File: config.mk
export PLATFORM = ihp-sg13g2
export DESIGN_NAME = led_bar_counter_flat
export DESIGN_NICKNAME = d
export VERILOG_FILES = /design/src/rtl/led_bar_counter_pkg.sv /design/src/rtl/led_bar_counter_if.sv /design/src/rtl/led_bar_counter_key_debounce.sv /design/src/rtl/led_bar_counter.sv /design/src/flat_wrapper.sv
export SDC_FILE = /design/constraint.sdc
export NUM_CORES = 1
export LEC_CHECK = 0
export BUFFER_PORTS_ARGS = -buffer_cell sg13g2_buf_2
export CORE_MARGIN = 20
export CORE_UTILIZATION = 50
export DETAILED_ROUTE_END_ITERATION = 10
export HOLD_SLACK_MARGIN = 0.03
export PLACE_DENSITY = 0.64
export SLEW_MARGIN = 20
export SYNTH_ARGS = -nofsm -noshare
export SYNTH_HDL_FRONTEND = slang
export SYNTH_HIERARCHICAL = 1
export SYNTH_SLANG_ARGS = --single-unit
File: constraint.sdc
create_clock -name clk -period 3.58 [get_ports clk]
set_input_delay 0.358 -clock clk [delete_from_list [all_inputs] [get_ports clk]]
set_output_delay 0.358 -clock clk [all_outputs]
set_load 0.01 [all_outputs]
File: src/rtl/led_bar_counter_pkg.sv
// Shared constants for the push-button bar-graph level meter.
// Key indices into the raw key bus and the level-width helper.
package led_bar_pkg;

  localparam int KEY_CLR  = 0;
  localparam int KEY_INC  = 1;
  localparam int KEY_DEC  = 2;
  localparam int KEY_MODE = 3;

  function automatic int lw_of(input int n_leds);
    return $clog2(n_leds + 1);
  endfunction

endpackage

File: src/rtl/led_bar_counter_if.sv
// Board-side bundle of the level meter: raw buttons in, LED bank and status out.
interface led_bar_counter_if
  import led_bar_pkg::*;
#(
  parameter int N_LEDS = 8,
  parameter int LW     = lw_of(N_LEDS)
) ();

  logic [3:0]        key;
  logic [N_LEDS-1:0] led;
  logic [LW-1:0]     level;
  logic              blink_en;

  modport master (output key, input led, level, blink_en);
  modport slave  (input key, output led, level, blink_en);

endinterface

File: src/rtl/led_bar_counter_key_debounce.sv
// One push-button front end: 2-FF synchroniser, stability debounce, press pulse
// and an optional hold-to-repeat timer that adds pulses while the key stays down.
module key_debounce #(
  parameter int DB_CYCLES  = 250000,
  parameter int REPEAT_EN  = 0,
  parameter int REPEAT_DLY = 25000000,
  parameter int REPEAT_PER = 5000000
) (
  input  logic clk,
  input  logic rst_n,
  input  logic key_n_i,
  output logic press_o
);

  localparam int DBW  = (DB_CYCLES > 1) ? $clog2(DB_CYCLES + 1) : 1;
  localparam int RMAX = (REPEAT_DLY > REPEAT_PER) ? REPEAT_DLY : REPEAT_PER;
  localparam int RW   = (RMAX > 1) ? $clog2(RMAX + 1) : 1;

  logic           sync1_q, sync2_q;
  logic           db_q, db_d;
  logic [DBW-1:0] db_cnt_q, db_cnt_d;
  logic           rise;
  logic           press_q;
  logic           rpt_act_q;
  logic [RW-1:0]  rpt_cnt_q;
  logic           rpt_fire;

  always_comb begin
    db_d     = db_q;
    db_cnt_d = '0;
    rise     = 1'b0;
    if (sync2_q != db_q) begin
      if (db_cnt_q == DBW'(DB_CYCLES - 1)) begin
        db_d = sync2_q;
        rise = sync2_q;
      end else begin
        db_cnt_d = db_cnt_q + 1'b1;
      end
    end
  end

  // Gated on db_d so a release landing this cycle suppresses the pulse.
  assign rpt_fire = (REPEAT_EN != 0) && rpt_act_q && db_d && (rpt_cnt_q == '0);

  always_ff @(posedge clk or negedge rst_n) begin
    if (!rst_n) begin
      sync1_q   <= 1'b0;
      sync2_q   <= 1'b0;
      db_q      <= 1'b0;
      db_cnt_q  <= '0;
      press_q   <= 1'b0;
      rpt_act_q <= 1'b0;
      rpt_cnt_q <= '0;
    end else begin
      sync1_q  <= ~key_n_i;
      sync2_q  <= sync1_q;
      db_q     <= db_d;
      db_cnt_q <= db_cnt_d;
      press_q  <= rise | rpt_fire;
      if (rise) begin
        rpt_act_q <= (REPEAT_EN != 0);
        rpt_cnt_q <= RW'(REPEAT_DLY - 1);
      end else if (!db_d) begin
        rpt_act_q <= 1'b0;
        rpt_cnt_q <= '0;
      end else if (rpt_act_q) begin
        if (rpt_cnt_q == '0) begin
          rpt_cnt_q <= RW'(REPEAT_PER - 1);
        end else begin
          rpt_cnt_q <= rpt_cnt_q - 1'b1;
        end
      end
    end
  end

  assign press_o = press_q;

endmodule

File: src/rtl/led_bar_counter.sv
// Button-driven saturating level meter shown as a thermometer code on N_LEDS LEDs,
// either blinking at BLINK_HZ or steady; key[3] toggles the display mode.
module led_bar_counter
  import led_bar_pkg::*;
#(
  parameter int N_LEDS     = 8,
  parameter int CLK_HZ     = 50000000,
  parameter int BLINK_HZ   = 1,
  parameter int DB_CYCLES  = 250000,
  parameter int REPEAT_DLY = 25000000,
  parameter int REPEAT_PER = 5000000,
  parameter int REPEAT_EN  = 1
) (
  input  logic               clk,
  input  logic               rst_n,
  led_bar_counter_if.slave   bus
);

  localparam int LW = lw_of(N_LEDS);
  localparam int P  = CLK_HZ / BLINK_HZ;
  localparam int BW = (P > 2) ? $clog2(P) : 1;

  logic              press_clr, press_inc, press_dec, press_mode;
  logic [LW-1:0]     level_q, level_d;
  logic              blink_q, blink_d;
  logic [BW-1:0]     bcnt_q;
  logic              phase_on;
  logic [N_LEDS-1:0] led_q, led_d;

  key_debounce #(.DB_CYCLES(DB_CYCLES), .REPEAT_EN(0),
                 .REPEAT_DLY(REPEAT_DLY), .REPEAT_PER(REPEAT_PER))
    u_db_clr  (.clk(clk), .rst_n(rst_n), .key_n_i(bus.key[KEY_CLR]),  .press_o(press_clr));

  key_debounce #(.DB_CYCLES(DB_CYCLES), .REPEAT_EN(REPEAT_EN),
                 .REPEAT_DLY(REPEAT_DLY), .REPEAT_PER(REPEAT_PER))
    u_db_inc  (.clk(clk), .rst_n(rst_n), .key_n_i(bus.key[KEY_INC]),  .press_o(press_inc));

  key_debounce #(.DB_CYCLES(DB_CYCLES), .REPEAT_EN(REPEAT_EN),
                 .REPEAT_DLY(REPEAT_DLY), .REPEAT_PER(REPEAT_PER))
    u_db_dec  (.clk(clk), .rst_n(rst_n), .key_n_i(bus.key[KEY_DEC]),  .press_o(press_dec));

  key_debounce #(.DB_CYCLES(DB_CYCLES), .REPEAT_EN(0),
                 .REPEAT_DLY(REPEAT_DLY), .REPEAT_PER(REPEAT_PER))
    u_db_mode (.clk(clk), .rst_n(rst_n), .key_n_i(bus.key[KEY_MODE]), .press_o(press_mode));

  assign phase_on = (bcnt_q < BW'(P / 2));

  always_comb begin
    level_d = level_q;
    if (press_clr) begin
      level_d = '0;
    end else if (press_inc) begin
      if (level_q != LW'(N_LEDS)) level_d = level_q + 1'b1;
    end else if (press_dec) begin
      if (level_q != '0) level_d = level_q - 1'b1;
    end
    blink_d = blink_q ^ press_mode;
    led_d   = '0;
    for (int i = 0; i < N_LEDS; i++) begin
      led_d[i] = (LW'(i) < level_q) && (phase_on || !blink_q);
    end
  end

  always_ff @(posedge clk or negedge rst_n) begin
    if (!rst_n) begin
      level_q <= '0;
      blink_q <= 1'b1;
      bcnt_q  <= '0;
      led_q   <= '0;
    end else begin
      level_q <= level_d;
      blink_q <= blink_d;
      bcnt_q  <= (bcnt_q == BW'(P - 1)) ? '0 : bcnt_q + 1'b1;
      led_q   <= led_d;
    end
  end

  assign bus.level    = level_q;
  assign bus.blink_en = blink_q;
  assign bus.led      = led_q;

endmodule

File: src/flat_wrapper.sv
// flat-port wrapper written by rule: the top's interface ports become plain ports
module led_bar_counter_flat import led_bar_pkg::*;
#(
  parameter int N_LEDS     = 8,
  parameter int CLK_HZ     = 50000000,
  parameter int BLINK_HZ   = 1,
  parameter int DB_CYCLES  = 250000,
  parameter int REPEAT_DLY = 25000000,
  parameter int REPEAT_PER = 5000000,
  parameter int REPEAT_EN  = 1
)
  (clk, rst_n, bus_key, bus_led, bus_level, bus_blink_en);
  led_bar_counter_if #(.N_LEDS(N_LEDS)) bus_i ();
  input  logic clk;
  input  logic rst_n;
  input wire logic [$bits(bus_i.key)-1:0] bus_key;
  output wire logic [$bits(bus_i.led)-1:0] bus_led;
  output wire logic [$bits(bus_i.level)-1:0] bus_level;
  output wire logic [$bits(bus_i.blink_en)-1:0] bus_blink_en;
  assign bus_i.key = bus_key;
  assign bus_led = bus_i.led;
  assign bus_level = bus_i.level;
  assign bus_blink_en = bus_i.blink_en;
  led_bar_counter #(.N_LEDS(N_LEDS), .CLK_HZ(CLK_HZ), .BLINK_HZ(BLINK_HZ), .DB_CYCLES(DB_CYCLES), .REPEAT_DLY(REPEAT_DLY), .REPEAT_PER(REPEAT_PER), .REPEAT_EN(REPEAT_EN)) u_core (.clk(clk), .rst_n(rst_n), .bus(bus_i));
endmodule
After elaboration in Yosys (flattened, before gate mapping) --
Cells that the tools add are included.
Cells by class: $add $sub $neg 9, order comparisons 9, equality and inequality tests 15, multiplexer cells 38, bitwise logic cells 7, reductions and logical operators 22
Operators by type and width (number):
- 25-bit 2-to-1 mux | 8
- 18-bit 2-to-1 mux | 8
- 18-bit by 1-bit adder with 18-bit output (second input constant) | 4
- 18-bit equality test (second input constant) | 4
- 25-bit zero test | 2
- 25-bit by 1-bit subtractor with 25-bit output (second input constant) | 2
- 26-bit by 1-bit adder with 26-bit output (second input constant) | 1
- 26-bit equality test (second input constant) | 1
- 26-bit by 25-bit < comparator with 1-bit output (second input constant) | 1
- 26-bit 2-to-1 mux | 1
- 4-bit 2-to-1 mux | 5
- 3-bit by 4-bit < comparator with 1-bit output (first input constant) | 4
- 1-bit 2-to-1 mux | 16
- 1-bit logical AND | 12
- 3-bit by 1-bit inequality test with 1-bit output (second input constant) | 3
- 1-bit by 4-bit < comparator with 1-bit output (first input constant) | 2
- 2-bit by 4-bit < comparator with 1-bit output (first input constant) | 2
- 3-bit nonzero test | 2
- 4-bit by 1-bit adder with 4-bit output (second input constant) | 1
- 1-bit inequality test | 4
- 2-bit by 1-bit inequality test with 1-bit output (second input constant) | 2
- 4-bit inequality test (second input constant) | 1
- 1-bit NOT | 4
- 2-bit AND reduction | 2
- 7 further kinds | 8
Word-level totals: flip-flop bits (word level) 179, input bits 6, output and inout port bits 13, logic and storage cells 128

Longest topological paths before layout --
Gate-level depths: netlist of run 1.
depth in word-level cells 6, mapped depth 9

By module --
Netlist of run 1, hierarchy kept.
By module, submodules not included:
- key_debounce (u_core.u_db_dec ...) | instances 2, cells each 265, area each 4563.2 µm², sequential area each 2351.5 µm²
- key_debounce (u_core.u_db_clr ...) | instances 2, cells each 103, area each 1916.0 µm², sequential area each 1077.8 µm²
- led_bar_counter | instances 1, cells each 198, area each 3503.5 µm², sequential area each 1910.6 µm²

Least setup slack after synthesis of run 1 --
Ideal clock, no wire load.
path kind register to register, start reg u_core.u_db_dec.db_cnt_q[1], end reg u_core.u_db_dec.db_cnt_q[15], library setup time 0.122 ns, data arrival time 1.203 ns, data required time 3.458 ns, slack 2.255 ns, cell stages (with the launch flop) 9, buffers on the path 2, cells stage by stage dfrbpq_1 -> and4_1 -> buf_8 -> and4_1 -> buf_8 -> nand4_1 -> nor3_1 -> xnor2_1 -> nor2_1
On the way: cells in the longest elaborated chain, start to end 3, elaborated cells between the ends (all ways) 4, those cells by class add/sub (1); eq/ne (1); mux (2)
RTL lines:
- start: declaration | RTL line led_bar_counter_key_debounce.sv:21 | logic [DBW-1:0] db_cnt_q, db_cnt_d;
- start signal: assignment | RTL line led_bar_counter_key_debounce.sv:58 | db_cnt_q <= db_cnt_d;
- 18-bit by 1-bit adder with 18-bit output or 18-bit equality test (tied branches) | RTL line led_bar_counter_key_debounce.sv:37, led_bar_counter_key_debounce.sv:33
- 18-bit 2-to-1 mux * | RTL line led_bar_counter_key_debounce.sv:33 | if (db_cnt_q == DBW'(DB_CYCLES - 1)) begin
- 18-bit 2-to-1 mux * | RTL line led_bar_counter_key_debounce.sv:32 | if (sync2_q != db_q) begin
- named net u_core.u_db_dec.db_cnt_d[15] | RTL line led_bar_counter_key_debounce.sv:21
Mark *: on every way through the listed nets, which the timed path passes. The rest lies on a longest branch. A chain may end at the register's enable or synchronous reset.

Worst setup path in the final report of run 1 --
start reg u_core.u_db_inc.db_cnt_q[0], end reg u_core.u_db_inc.rpt_cnt_q[0]
On the way: cells in the longest elaborated chain, start to end 5, elaborated cells between the ends (all ways) 8, those cells by class eq/ne (2); mux (6)
RTL lines:
- start: declaration | RTL line led_bar_counter_key_debounce.sv:21
- start signal: assignment | RTL line led_bar_counter_key_debounce.sv:58
- 18-bit equality test * | RTL line led_bar_counter_key_debounce.sv:33
- 1-bit 2-to-1 mux | RTL line led_bar_counter_key_debounce.sv:33
- 1-bit 2-to-1 mux | RTL line led_bar_counter_key_debounce.sv:32
- 25-bit 2-to-1 mux | RTL line led_bar_counter_key_debounce.sv:63 | end else if (!db_d) begin
- 25-bit 2-to-1 mux | RTL line led_bar_counter_key_debounce.sv:60 | if (rise) begin
- end signal: assignment | RTL line led_bar_counter_key_debounce.sv:62 | rpt_cnt_q <= RW'(REPEAT_DLY - 1);
- end signal: assignment | RTL line led_bar_counter_key_debounce.sv:68 | rpt_cnt_q <= RW'(REPEAT_PER - 1);
- end signal: assignment | RTL line led_bar_counter_key_debounce.sv:70 | rpt_cnt_q <= rpt_cnt_q - 1'b1;
- end: declaration | RTL line led_bar_counter_key_debounce.sv:25 | logic [RW-1:0] rpt_cnt_q;
Mark *: on every way between the ends. The rest lies on a longest branch, timed or not.

==> results of run 1 <==
synth_stat cells:
cell type,n,share of area (%)
buf_8,6,0.86
buf_2,10,0.55
nand2_1,61,2.7
xor2_1,33,2.9
nor3_2,1,0.099
or4_1,11,0.97
or2_1,9,0.50
mux2_1,14,1.5
nor2b_1,9,0.50
nor2_2,1,0.066
nand3b_1,9,0.69
nor4_2,16,2.1
o21ai_1,38,2.1
dfrbpq_1,179,53
a21o_1,8,0.62
or3_1,8,0.62
nor4_1,39,2.6
nand2b_1,7,0.39
xnor2_1,61,5.4
nor2_1,139,6.1
and4_2,1,0.099
a221oi_1,3,0.26
and2_1,14,0.77
nor3_1,56,3.1
buf_4,3,0.26
nand3_1,34,1.9
buf_1,19,0.84
nand4_1,20,1.3
a22oi_1,6,0.40
and4_1,27,2.4
and3_1,6,0.46
inv_1,48,1.6
a21oi_1,38,2.1
kinds of logic (layout without fill, tap and decap cells):
kind of cell,count (synthesis),after routing,synth area share (%)
buffers and inverters,86,191,4.10
AO/OA/AOI/OAI,93,93,5.47
XOR/XNOR,94,94,8.29
AND/OR/NAND/NOR,468,468,27.3
multiplexers,14,14,1.54
flip-flops,179,179,53.3
worst max-delay path: stages, from the launching register on:
cell and delay, ns:
dfrbpq_1 0.22, and4_1 0.24, nand2_1 0.13, nor4_2 0.19, a21o_1 0.18, buf_1 0.16, buf_1 0.15, a21oi_1 0.05
mux2_1 0.12
placed cells by master, fill, tap and decap left out, drive strengths merged, types with 7 or more instances in the layout:
master / instances
dfrbpq: 179
nor2: 140
buf: 130
inv: 61
nand2: 61
xnor2: 61
nor3: 57
nor4: 55
o21ai: 38
a21oi: 38
nand3: 34
xor2: 33
and4: 28
nand4: 20
and2: 14
mux2: 14
or4: 11
nor2b: 9
nand3b: 9
or2: 9
a21o: 8
or3: 8
nand2b: 7
routing by layer:
layer   GRT usage (%)  up-vias
Metal5              0        -
Metal4              0        0
Metal3           10.7       51
Metal2           16.0     3031
Metal1              -     3591
sequential cells by signal (all words and copies together), names as in the netlist, 4 cells and up:
name,flops
u_core/bcnt_q,26
u_core/u_db_dec/rpt_cnt_q,25
u_core/u_db_inc/rpt_cnt_q,25
u_core/u_db_clr/db_cnt_q,18
u_core/u_db_dec/db_cnt_q,18
u_core/u_db_inc/db_cnt_q,18
u_core/u_db_mode/db_cnt_q,18
u_core/bus.led,8
u_core/bus.level,4
layout make-up:
cell class | count | share of cell area, %
Clock buffer | 49 | 8.24
Clock inverter | 13 | 0.388
Inverter | 48 | 1.43
Multi-Input combinational cell | 669 | 38.5
Sequential cell | 179 | 48.1
Timing Repair Buffer | 81 | 3.40
report_power, final:
group / internal [mW] / switching [mW]
clock network: 1.34 / 0.629
logic: 0.0146 / 0.0380
registers: 2.72 / 0.00872
total: 4.07 / 0.676
worst max path at each step:
stage,depth (start not counted),end,slack (ns)
after floorplan,8,u_core/u_db_dec/db_cnt_q[15],2.26
after global placement,7,u_core/u_db_inc/rpt_act_q,2.05
after detailed placement,5,u_core/bcnt_q[21],2.03
after CTS,8,u_core/u_db_inc/rpt_cnt_q[0],2.03
after global routing,8,u_core/u_db_inc/rpt_cnt_q[0],1.87
final,8,u_core/u_db_inc/rpt_cnt_q[0],2.01
==> flow_summary_export.csv, run 1 <==
group,metric,value,unit
detailed_routing,ant_nets,0,
clock_network,tritoncts,"done",
clock_network,postCtsHoldBufs,0,
clock_network,cts_resized,0,
logic_synthesis,synthCells,934,
timing,grt_setup_unrepaired,"no",
worst_setup_path,path_class,"flip-flop to flip-flop",
detailed_routing,wl_per_cell,22.5,µm
logic_synthesis,synthesis.area,0.0165,mm²
floorplanning,die-width,221,µm
worst_setup_path,worstRegToRegCells,8,
min_path,whs_endpoint,"u_core/u_db_clr/sync1_q",
worst_setup_path,cp.required,3.83,ns
worst_setup_path,critPathLaunchType,"flip-flop",
final_layout,regArea,0.00877,mm²
placed_design,io_buffers,18,
global_routing,grt_overflow,0,
min_path,hp-start,"bus_key[0]",
timing,min_period,1.57,ns
worst_setup_path,r2r_slack,2.01,ns
detailed_routing,wl_metal4,158,µm
clock_network,cts_setup_buffers,0,
worst_setup_path,cp.arrival,1.82,ns
timing,hold_viol,0,
min_path,hold_depth,2,
timing,drv_fanout,1,
timing,slew-limit-headroom,78.4,%
detailed_routing,wl_metal3,10500,µm
worst_setup_path,cp-startpoint,"u_core/u_db_inc/db_cnt_q[0]",
worst_setup_path,critPathMaxFanout,6,
final_layout,nets,1034,
detailed_routing,routed_wirelength,23300,µm
detailed_routing,wl_metal2,12700,µm
timing,hold-worst-slack,0.0901,ns
logic_synthesis,synth-seq-cells,179,
logic_synthesis,avgSynthCellArea,17.6,µm²
floorplanning,fp.dieH,221,µm
global_routing,grt_max_degree,17,
placed_design,preCtsSetupSlack,2.03,ns
power_and_ir_drop,p_leak,972,nW
final_layout,final_core_util,56.7,%
clock_network,h-tree-depth,5,
floorplanning,ios,19,
detailed_routing,drtIter0Drc,208,
timing,finalClockSkew,0.00742,ns
clock_network,cts-buffers-inserted,49,
job,maxCapViolations,0,
detailed_routing,via_per_inst,6.42,
status,failed_checks,"fanout limit",
final_layout,areaGrowthSynthToFinish,10.8,%
clock_network,cts.sink_count,179,
worst_setup_path,crit_path_end_kind,"flip-flop",
global_routing,grt_pass1_wl,39100,µm
floorplanning,core,0.0321,mm²
timing,tightest_slew,0.542,ns
timing,max_freq,638,MHz
floorplanning,initial_core_util,51.2,%
min_path,hold_path.class,"input pin to flip-flop",
placed_design,dpl_cell_area,0.0167,mm²
power_and_ir_drop,p_per_area,260,mW/mm²
global_routing,grt_pass1_vias,6783,
floorplanning,rows,47,
detailed_routing,firstDrtPassIters,4,
worst_setup_path,r2r_end,"u_core/u_db_inc/rpt_cnt_q[0]",
clock_network,clockRootBuffer,"buf_8",
detailed_routing,vias,6673,
timing,fin_crit_sh,43.8,%
floorplanning,dieArea,0.0490,mm²
timing,drv_slew,0,
timing,final-setup-viol-count,0,
global_routing,track_usage,6.53,%
detailed_routing,top_layer_used,"Metal4",
worst_setup_path,timing.rr.start,"u_core/u_db_inc/db_cnt_q[0]",
detailed_routing,drc_errors,0,
final_layout,finalInstanceArea,0.0182,mm²
timing,final.setup.tns,0,ns
placed_design,dp_hpwl,16800,µm
logic_synthesis,syn-num-nets,940,
power_and_ir_drop,ir_drop,5.82,mV
final_layout,diodes,0,
final_layout,final_cells,1039,
clock_network,path_clk_slew,0.03,ns
final_layout,drive_gt1_share,8.28,%
timing,setup_ws,2.01,ns
placed_design,gp_congestion,0.463,
power_and_ir_drop,total_power,4.74,mW
status,outcome,"finished, violations left",
clock_network,clk_path_buf_depth,3,
final_layout,fill_cells,1675,
global_routing,antenna_found_initial,0,
logic_synthesis,synth_cell_types,33,
placed_design,dpl.cell_count,977,
final_layout,multi_input_area,0.00702,mm²
logic_synthesis,yosysWarnings,8,
logic_synthesis,yosysSeqAreaShare,53.3,%
clock_network,insertion_delay,0.37,ns
floorplanning,tapCellCount,0,
No activity file was read; power rests on OpenSTA's default activity.
==> run 2: changes to the inputs <==
==> constraint.sdc (replaced) <==
create_clock -name clk -period 1.5 [get_ports clk]
set_input_delay 0.15 -clock clk [delete_from_list [all_inputs] [get_ports clk]]
set_output_delay 0.15 -clock clk [all_outputs]
set_load 0.01 [all_outputs]
==> flow_summary_export.csv, run 2 (synthesized netlist as in run 1, its figures left out) <==
group,metric,value,unit
placed_design,gp_congestion,0.464,
timing,final.setup.tns,0,ns
job,maxCapViolations,0,
clock_network,path_clk_slew,0.03,ns
final_layout,diodes,0,
final_layout,final_cells,1081,
detailed_routing,wl_metal3,10700,µm
final_layout,largest_reg_flops,26,
power_and_ir_drop,p_per_area,607,mW/mm²
global_routing,antenna_found_initial,0,
final_layout,reg_top3,"u_core/bcnt_q: 26 flops, u_core/u_db_dec/rpt_cnt_q: 25 flops, u_core/u_db_inc/rpt_cnt_q: 25 flops",
clock_network,clockRootBuffer,"buf_8",
status,failed_checks,"fanout limit",
detailed_routing,drtIter0Drc,269,
placed_design,dpl.cell_count,1012,
worst_setup_path,r2r_end,"u_core/u_db_dec/rpt_cnt_q[17]",
worst_setup_path,critPathLaunchType,"flip-flop",
detailed_routing,wl_metal2,13300,µm
timing,tightest_slew,0.330,ns
min_path,hold_path.class,"flip-flop to flip-flop",
power_and_ir_drop,p_leak,943,nW
timing,hold_viol,0,
detailed_routing,wl_metal4,363,µm
global_routing,grt_max_degree,17,
floorplanning,tapCellCount,0,
placed_design,dp_hpwl,17500,µm
timing,grt_setup_unrepaired,"no",
timing,min_period,1.40,ns
final_layout,nets,1076,
worst_setup_path,cp.required,1.73,ns
final_layout,areaGrowthSynthToFinish,13.3,%
worst_setup_path,path_cells,"or4_1, nor4_2, and2_1, nand2_1, or4_1, a21oi_1",
worst_setup_path,crit_path_end_kind,"flip-flop",
worst_setup_path,cp_top_family,"simple AND/OR/NAND/NOR gates",
worst_setup_path,cp-startpoint,"u_core/u_db_dec/rpt_cnt_q[4]",
global_routing,track_usage,6.73,%
global_routing,grt_overflow,0,
detailed_routing,drc_errors,0,
timing,fin_crit_sh,93.6,%
final_layout,multi_input_area,0.00702,mm²
worst_setup_path,worstRegToRegCells,6,
final_layout,fill_cells,1703,
power_and_ir_drop,total_power,11.3,mW
final_layout,drive_gt1_share,10.1,%
clock_network,insertion_delay,0.37,ns
worst_setup_path,r2r_slack,0.1,ns
final_layout,regArea,0.00877,mm²
worst_setup_path,critPathBufInv,0,
clock_network,h-tree-depth,5,
timing,final-setup-viol-count,0,
timing,drv_slew,0,
power_and_ir_drop,ir_drop,7.20,mV
clock_network,clk_path_buf_depth,3,
floorplanning,core,0.0321,mm²
clock_network,cts.sink_count,179,
clock_network,tritoncts,"done",
floorplanning,ios,19,
worst_setup_path,critical_path.endpoint,"u_core/u_db_dec/rpt_cnt_q[17]",
timing,finalClockSkew,0.00715,ns
detailed_routing,routed_wirelength,24300,µm
worst_setup_path,cp.arrival,1.64,ns
floorplanning,rows,47,
floorplanning,fp.dieH,221,µm
worst_setup_path,critPathMaxFanout,6,
worst_setup_path,cp_num_cells,6,
detailed_routing,vias,6877,
final_layout,final_cell_mix,"dfrbpq_1 (179), nor2_1 (139), buf_1 (78), inv_1 (61), xnor2_1 (61)",
floorplanning,die-width,221,µm
worst_setup_path,slowest_delay,0.28,ns
status,outcome,"finished, violations left",
detailed_routing,wl_per_cell,22.5,µm
clock_network,cts-buffers-inserted,49,
final_layout,layout_commonest_cell,"dfrbpq_1",
global_routing,grt_pass1_vias,6938,
global_routing,grt_pass1_wl,40400,µm
worst_setup_path,timing.rr.start,"u_core/u_db_dec/rpt_cnt_q[4]",
worst_setup_path,cp_common_cell,"or4_1",
timing,drv_fanout,1,
floorplanning,dieArea,0.0490,mm²
detailed_routing,ant_nets,0,
worst_setup_path,critPathSlowestCell,"nor4_2",
timing,slew-limit-headroom,86.8,%
detailed_routing,firstDrtPassIters,4,
final_layout,largest-register,"u_core/bcnt_q",
floorplanning,initial_core_util,51.2,%
worst_setup_path,path_class,"flip-flop to flip-flop",
placed_design,io_buffers,18,
detailed_routing,via_per_inst,6.36,
timing,max_freq,712,MHz
run 2: cell count changes in the layout (fill, tap and decap cells not counted):
cell / change
buf_8: +1
nand2_2: +1
nand2_1: -1
dlygate4sd3_1: +5
buf_2: +21
buf_1: +15
run 2: stage by stage:
stage | setup slack, ns | util [%] | hold slack [ns] | cell area [µm²]
after floorplan | 0.175 | - | 0.184 | 16500
after global placement | 0.124 | 52.8 | 0.185 | 17000
after detailed placement | 0.0830 | 52.8 | 0.185 | 17000
after CTS | 0.0675 | 57.9 | 0.185 | 18600
after global routing | 0.00619 | 58.0 | 0.183 | 18700
final | 0.0957 | 58.0 | 0.191 | 18700
run 2: routing by layer:
metal / vias to the layer above / share of wire (%) / GRT usage (%)
Metal1: 3689 / - / -
Metal2: 3099 / 55 / 16.8
Metal3: 89 / 44 / 10.7
Metal4: 0 / 1.5 / 0.0362
Metal5: - / 0 / 0
run 2: layout make-up:
| type | count | share of cell area, % |
|---|---|---|
| flip-flops and latches | 179 | 47.0 |
| multi-input cells | 669 | 37.6 |
| repair buffers | 123 | 5.50 |
| clock inverters | 13 | 0.379 |
| inverters | 48 | 1.40 |
| clock buffers | 49 | 8.06 |
run 2: worst min-delay path by stage:
stage                              from                        to  slack [ns]  cells after the start
3_3_place_gp    u_core/u_db_clr/sync1_q   u_core/u_db_clr/sync2_q        0.19                      0
5_1_grt        u_core/u_db_mode/sync1_q  u_core/u_db_mode/sync2_q        0.18                      0
6_report        u_core/u_db_clr/sync1_q   u_core/u_db_clr/sync2_q        0.19                      0
4_1_cts        u_core/u_db_mode/sync1_q  u_core/u_db_mode/sync2_q        0.18                      0
3_5_place_dp    u_core/u_db_dec/sync1_q   u_core/u_db_dec/sync2_q        0.19                      0
2_1_floorplan   u_core/u_db_clr/sync1_q   u_core/u_db_clr/sync2_q        0.18                      0
run 2: power by group:
group,internal (mW),switching (mW)
sequential,6.48,0.0204
combinational,0.0501,0.0939
clock,3.19,1.49
run 2: repair_timing:
item	CTS	global route
hold buffers	5	0
resized for setup	0	3
setup buffers	0	2
endpoints found under the setup margin	0	12
endpoints found under the hold margin	7	0
==> run 3: changes to the inputs <==
==> constraint.sdc (replaced) <==
create_clock -name clk -period 1.5 [get_ports clk]
set_input_delay 0.075 -clock clk [delete_from_list [all_inputs] [get_ports clk]]
set_output_delay 0.075 -clock clk [all_outputs]
set_load 0.01 [all_outputs]
==> flow_summary_export.csv, run 3 (synthesized netlist as in run 1, its figures left out) <==
group,metric,value,unit
placed_design,io_buffers,18,
timing,slew-limit-headroom,85.9,%
global_routing,grt_pass1_wl,40900,µm
floorplanning,tapCellCount,0,
final_layout,reg_top3,"u_core/bcnt_q: 26 flops, u_core/u_db_dec/rpt_cnt_q: 25 flops, u_core/u_db_inc/rpt_cnt_q: 25 flops",
placed_design,dpl.cell_count,1009,
final_layout,final_cells,1080,
worst_setup_path,critPathMaxFanout,8,
timing,grt_setup_unrepaired,"no",
timing,setup_ws,0.0955,ns
final_layout,layout_commonest_cell,"dfrbpq_1",
timing,final.setup.tns,0,ns
placed_design,preCtsSetupSlack,0.0778,ns
worst_setup_path,cp.arrival,1.66,ns
timing,drv_slew,0,
status,outcome,"finished, violations left",
clock_network,path_clk_slew,0.03,ns
final_layout,diodes,0,
detailed_routing,via_per_inst,6.34,
placed_design,dpl_cell_area,0.0170,mm²
worst_setup_path,crit_path_end_kind,"flip-flop",
worst_setup_path,cp_top_family,"simple AND/OR/NAND/NOR gates",
floorplanning,dieArea,0.0490,mm²
detailed_routing,top_layer_used,"Metal5",
final_layout,nets,1075,
detailed_routing,firstDrtPassIters,4,
worst_setup_path,cp-startpoint,"u_core/u_db_inc/rpt_cnt_q[2]",
timing,final-setup-viol-count,0,
clock_network,clockRootBuffer,"buf_8",
final_layout,largest_reg_flops,26,
floorplanning,initial_core_util,51.2,%
worst_setup_path,timing.rr.start,"u_core/u_db_inc/rpt_cnt_q[2]",
status,failed_checks,"fanout limit",
global_routing,grt_pass1_vias,6979,
worst_setup_path,slowest_delay,0.28,ns
floorplanning,core,0.0321,mm²
clock_network,h-tree-depth,5,
timing,hold_viol,0,
timing,tightest_slew,0.353,ns
min_path,hold_path.class,"input pin to async pin",
worst_setup_path,critPathSlowestCell,"or4_1",
floorplanning,fp.dieH,221,µm
worst_setup_path,path_cells,"or4_1, nor4_2, and3_1, nand2b_1, a21oi_1, or2_1",
final_layout,areaGrowthSynthToFinish,13.2,%
power_and_ir_drop,p_leak,944,nW
worst_setup_path,critPathLaunchType,"flip-flop",
floorplanning,die-width,221,µm
worst_setup_path,critPathBufInv,0,
detailed_routing,vias,6847,
detailed_routing,routed_wirelength,24400,µm
timing,min_period,1.40,ns
worst_setup_path,path_class,"flip-flop to flip-flop",
placed_design,gp_congestion,0.463,
clock_network,insertion_delay,0.37,ns
global_routing,grt_max_degree,17,
final_layout,final_cell_mix,"dfrbpq_1 (179), nor2_1 (139), buf_1 (90)",
clock_network,cts.sink_count,179,
power_and_ir_drop,ir_drop,7.09,mV
power_and_ir_drop,p_per_area,609,mW/mm²
timing,finalClockSkew,0.00514,ns
clock_network,tritoncts,"done",
worst_setup_path,cp.required,1.76,ns
floorplanning,rows,47,
detailed_routing,ant_nets,0,
power_and_ir_drop,total_power,11.3,mW
clock_network,cts-buffers-inserted,49,
timing,hold-worst-slack,0.134,ns
global_routing,grt_overflow,0,
clock_network,clk_path_buf_depth,3,
detailed_routing,wl_metal3,10800,µm
global_routing,track_usage,6.84,%
detailed_routing,drtIter0Drc,286,
timing,drv_fanout,1,
timing,max_freq,712,MHz
detailed_routing,wl_metal2,13300,µm
detailed_routing,wl_metal4,156,µm
timing,fin_crit_sh,93.6,%
final_layout,fill_cells,1695,
final_layout,final_core_util,57.9,%
final_layout,finalInstanceArea,0.0186,mm²
floorplanning,ios,19,
final_layout,drive_gt1_share,8.89,%
placed_design,dp_hpwl,17500,µm
detailed_routing,drc_errors,0,
job,maxCapViolations,0,
global_routing,antenna_found_initial,0,
detailed_routing,wl_per_cell,22.6,µm
final_layout,largest-register,"u_core/bcnt_q",
run 3: cell count changes in the layout (fill, tap and decap cells not counted), sizes merged:
cell / before / now
dlygate4sd3: 5 / 4
run 3: worst reg2reg max path, stage by stage, from the launching register on:
cell and delay [ns]:
dfrbpq_1 0.21, or4_1 0.28, nor4_2 0.22, and3_1 0.28, nand2b_1 0.12, a21oi_1 0.07, or2_1 0.11
run 3: final timing paths:
| check | end | slack [ns] | depth (start not counted) |
|---|---|---|---|
| min in group clk | u_core/u_db_clr/sync1_q | 0.17 | 3 |
| max in group asynchronous | u_core/u_db_inc/rpt_cnt_q[9] | 1.02 | 3 |
| max reg2reg | u_core/u_db_inc/rpt_cnt_q[12] | 0.1 | 6 |
| min | u_core/u_db_inc/rpt_cnt_q[19] | 0.13 | 2 |
| min reg2reg | u_core/u_db_dec/sync2_q | 0.19 | 0 |
| max | u_core/u_db_inc/rpt_cnt_q[12] | 0.1 | 6 |
run 3: timing repair:
action | in CTS | in global routing
endpoints found under the setup margin | 0 | 11
setup buffers | 0 | 5
endpoints found under the hold margin | 4 | 0
hold buffers | 4 | 0
resized for setup | 0 | 0
run 3: area by class of cell:
class	count	area, µm²	area share (%)
Clock inverter	13	70.8	0.380
Timing Repair Buffer	122	1010	5.41
Inverter	48	261	1.40
Multi-Input combinational cell	669	7020	37.7
Clock buffer	49	1500	8.07
Sequential cell	179	8770	47.1
run 3: where the power goes:
group	total (mW)	internal [mW]	switching, mW
Combinational	0.140	0.0457	0.0946
Sequential	6.50	6.48	0.0207
Clock	4.71	3.19	1.51
Total	11.3	9.72	1.63
run 3: per-layer routing:
| metal | global-route usage [%] | vias up |
|---|---|---|
| Metal2 | 17.0 | 3113 |
| Metal5 | 0 | - |
| Metal1 | - | 3680 |
| Metal4 | 0.0271 | 4 |
| Metal3 | 11.0 | 50 |
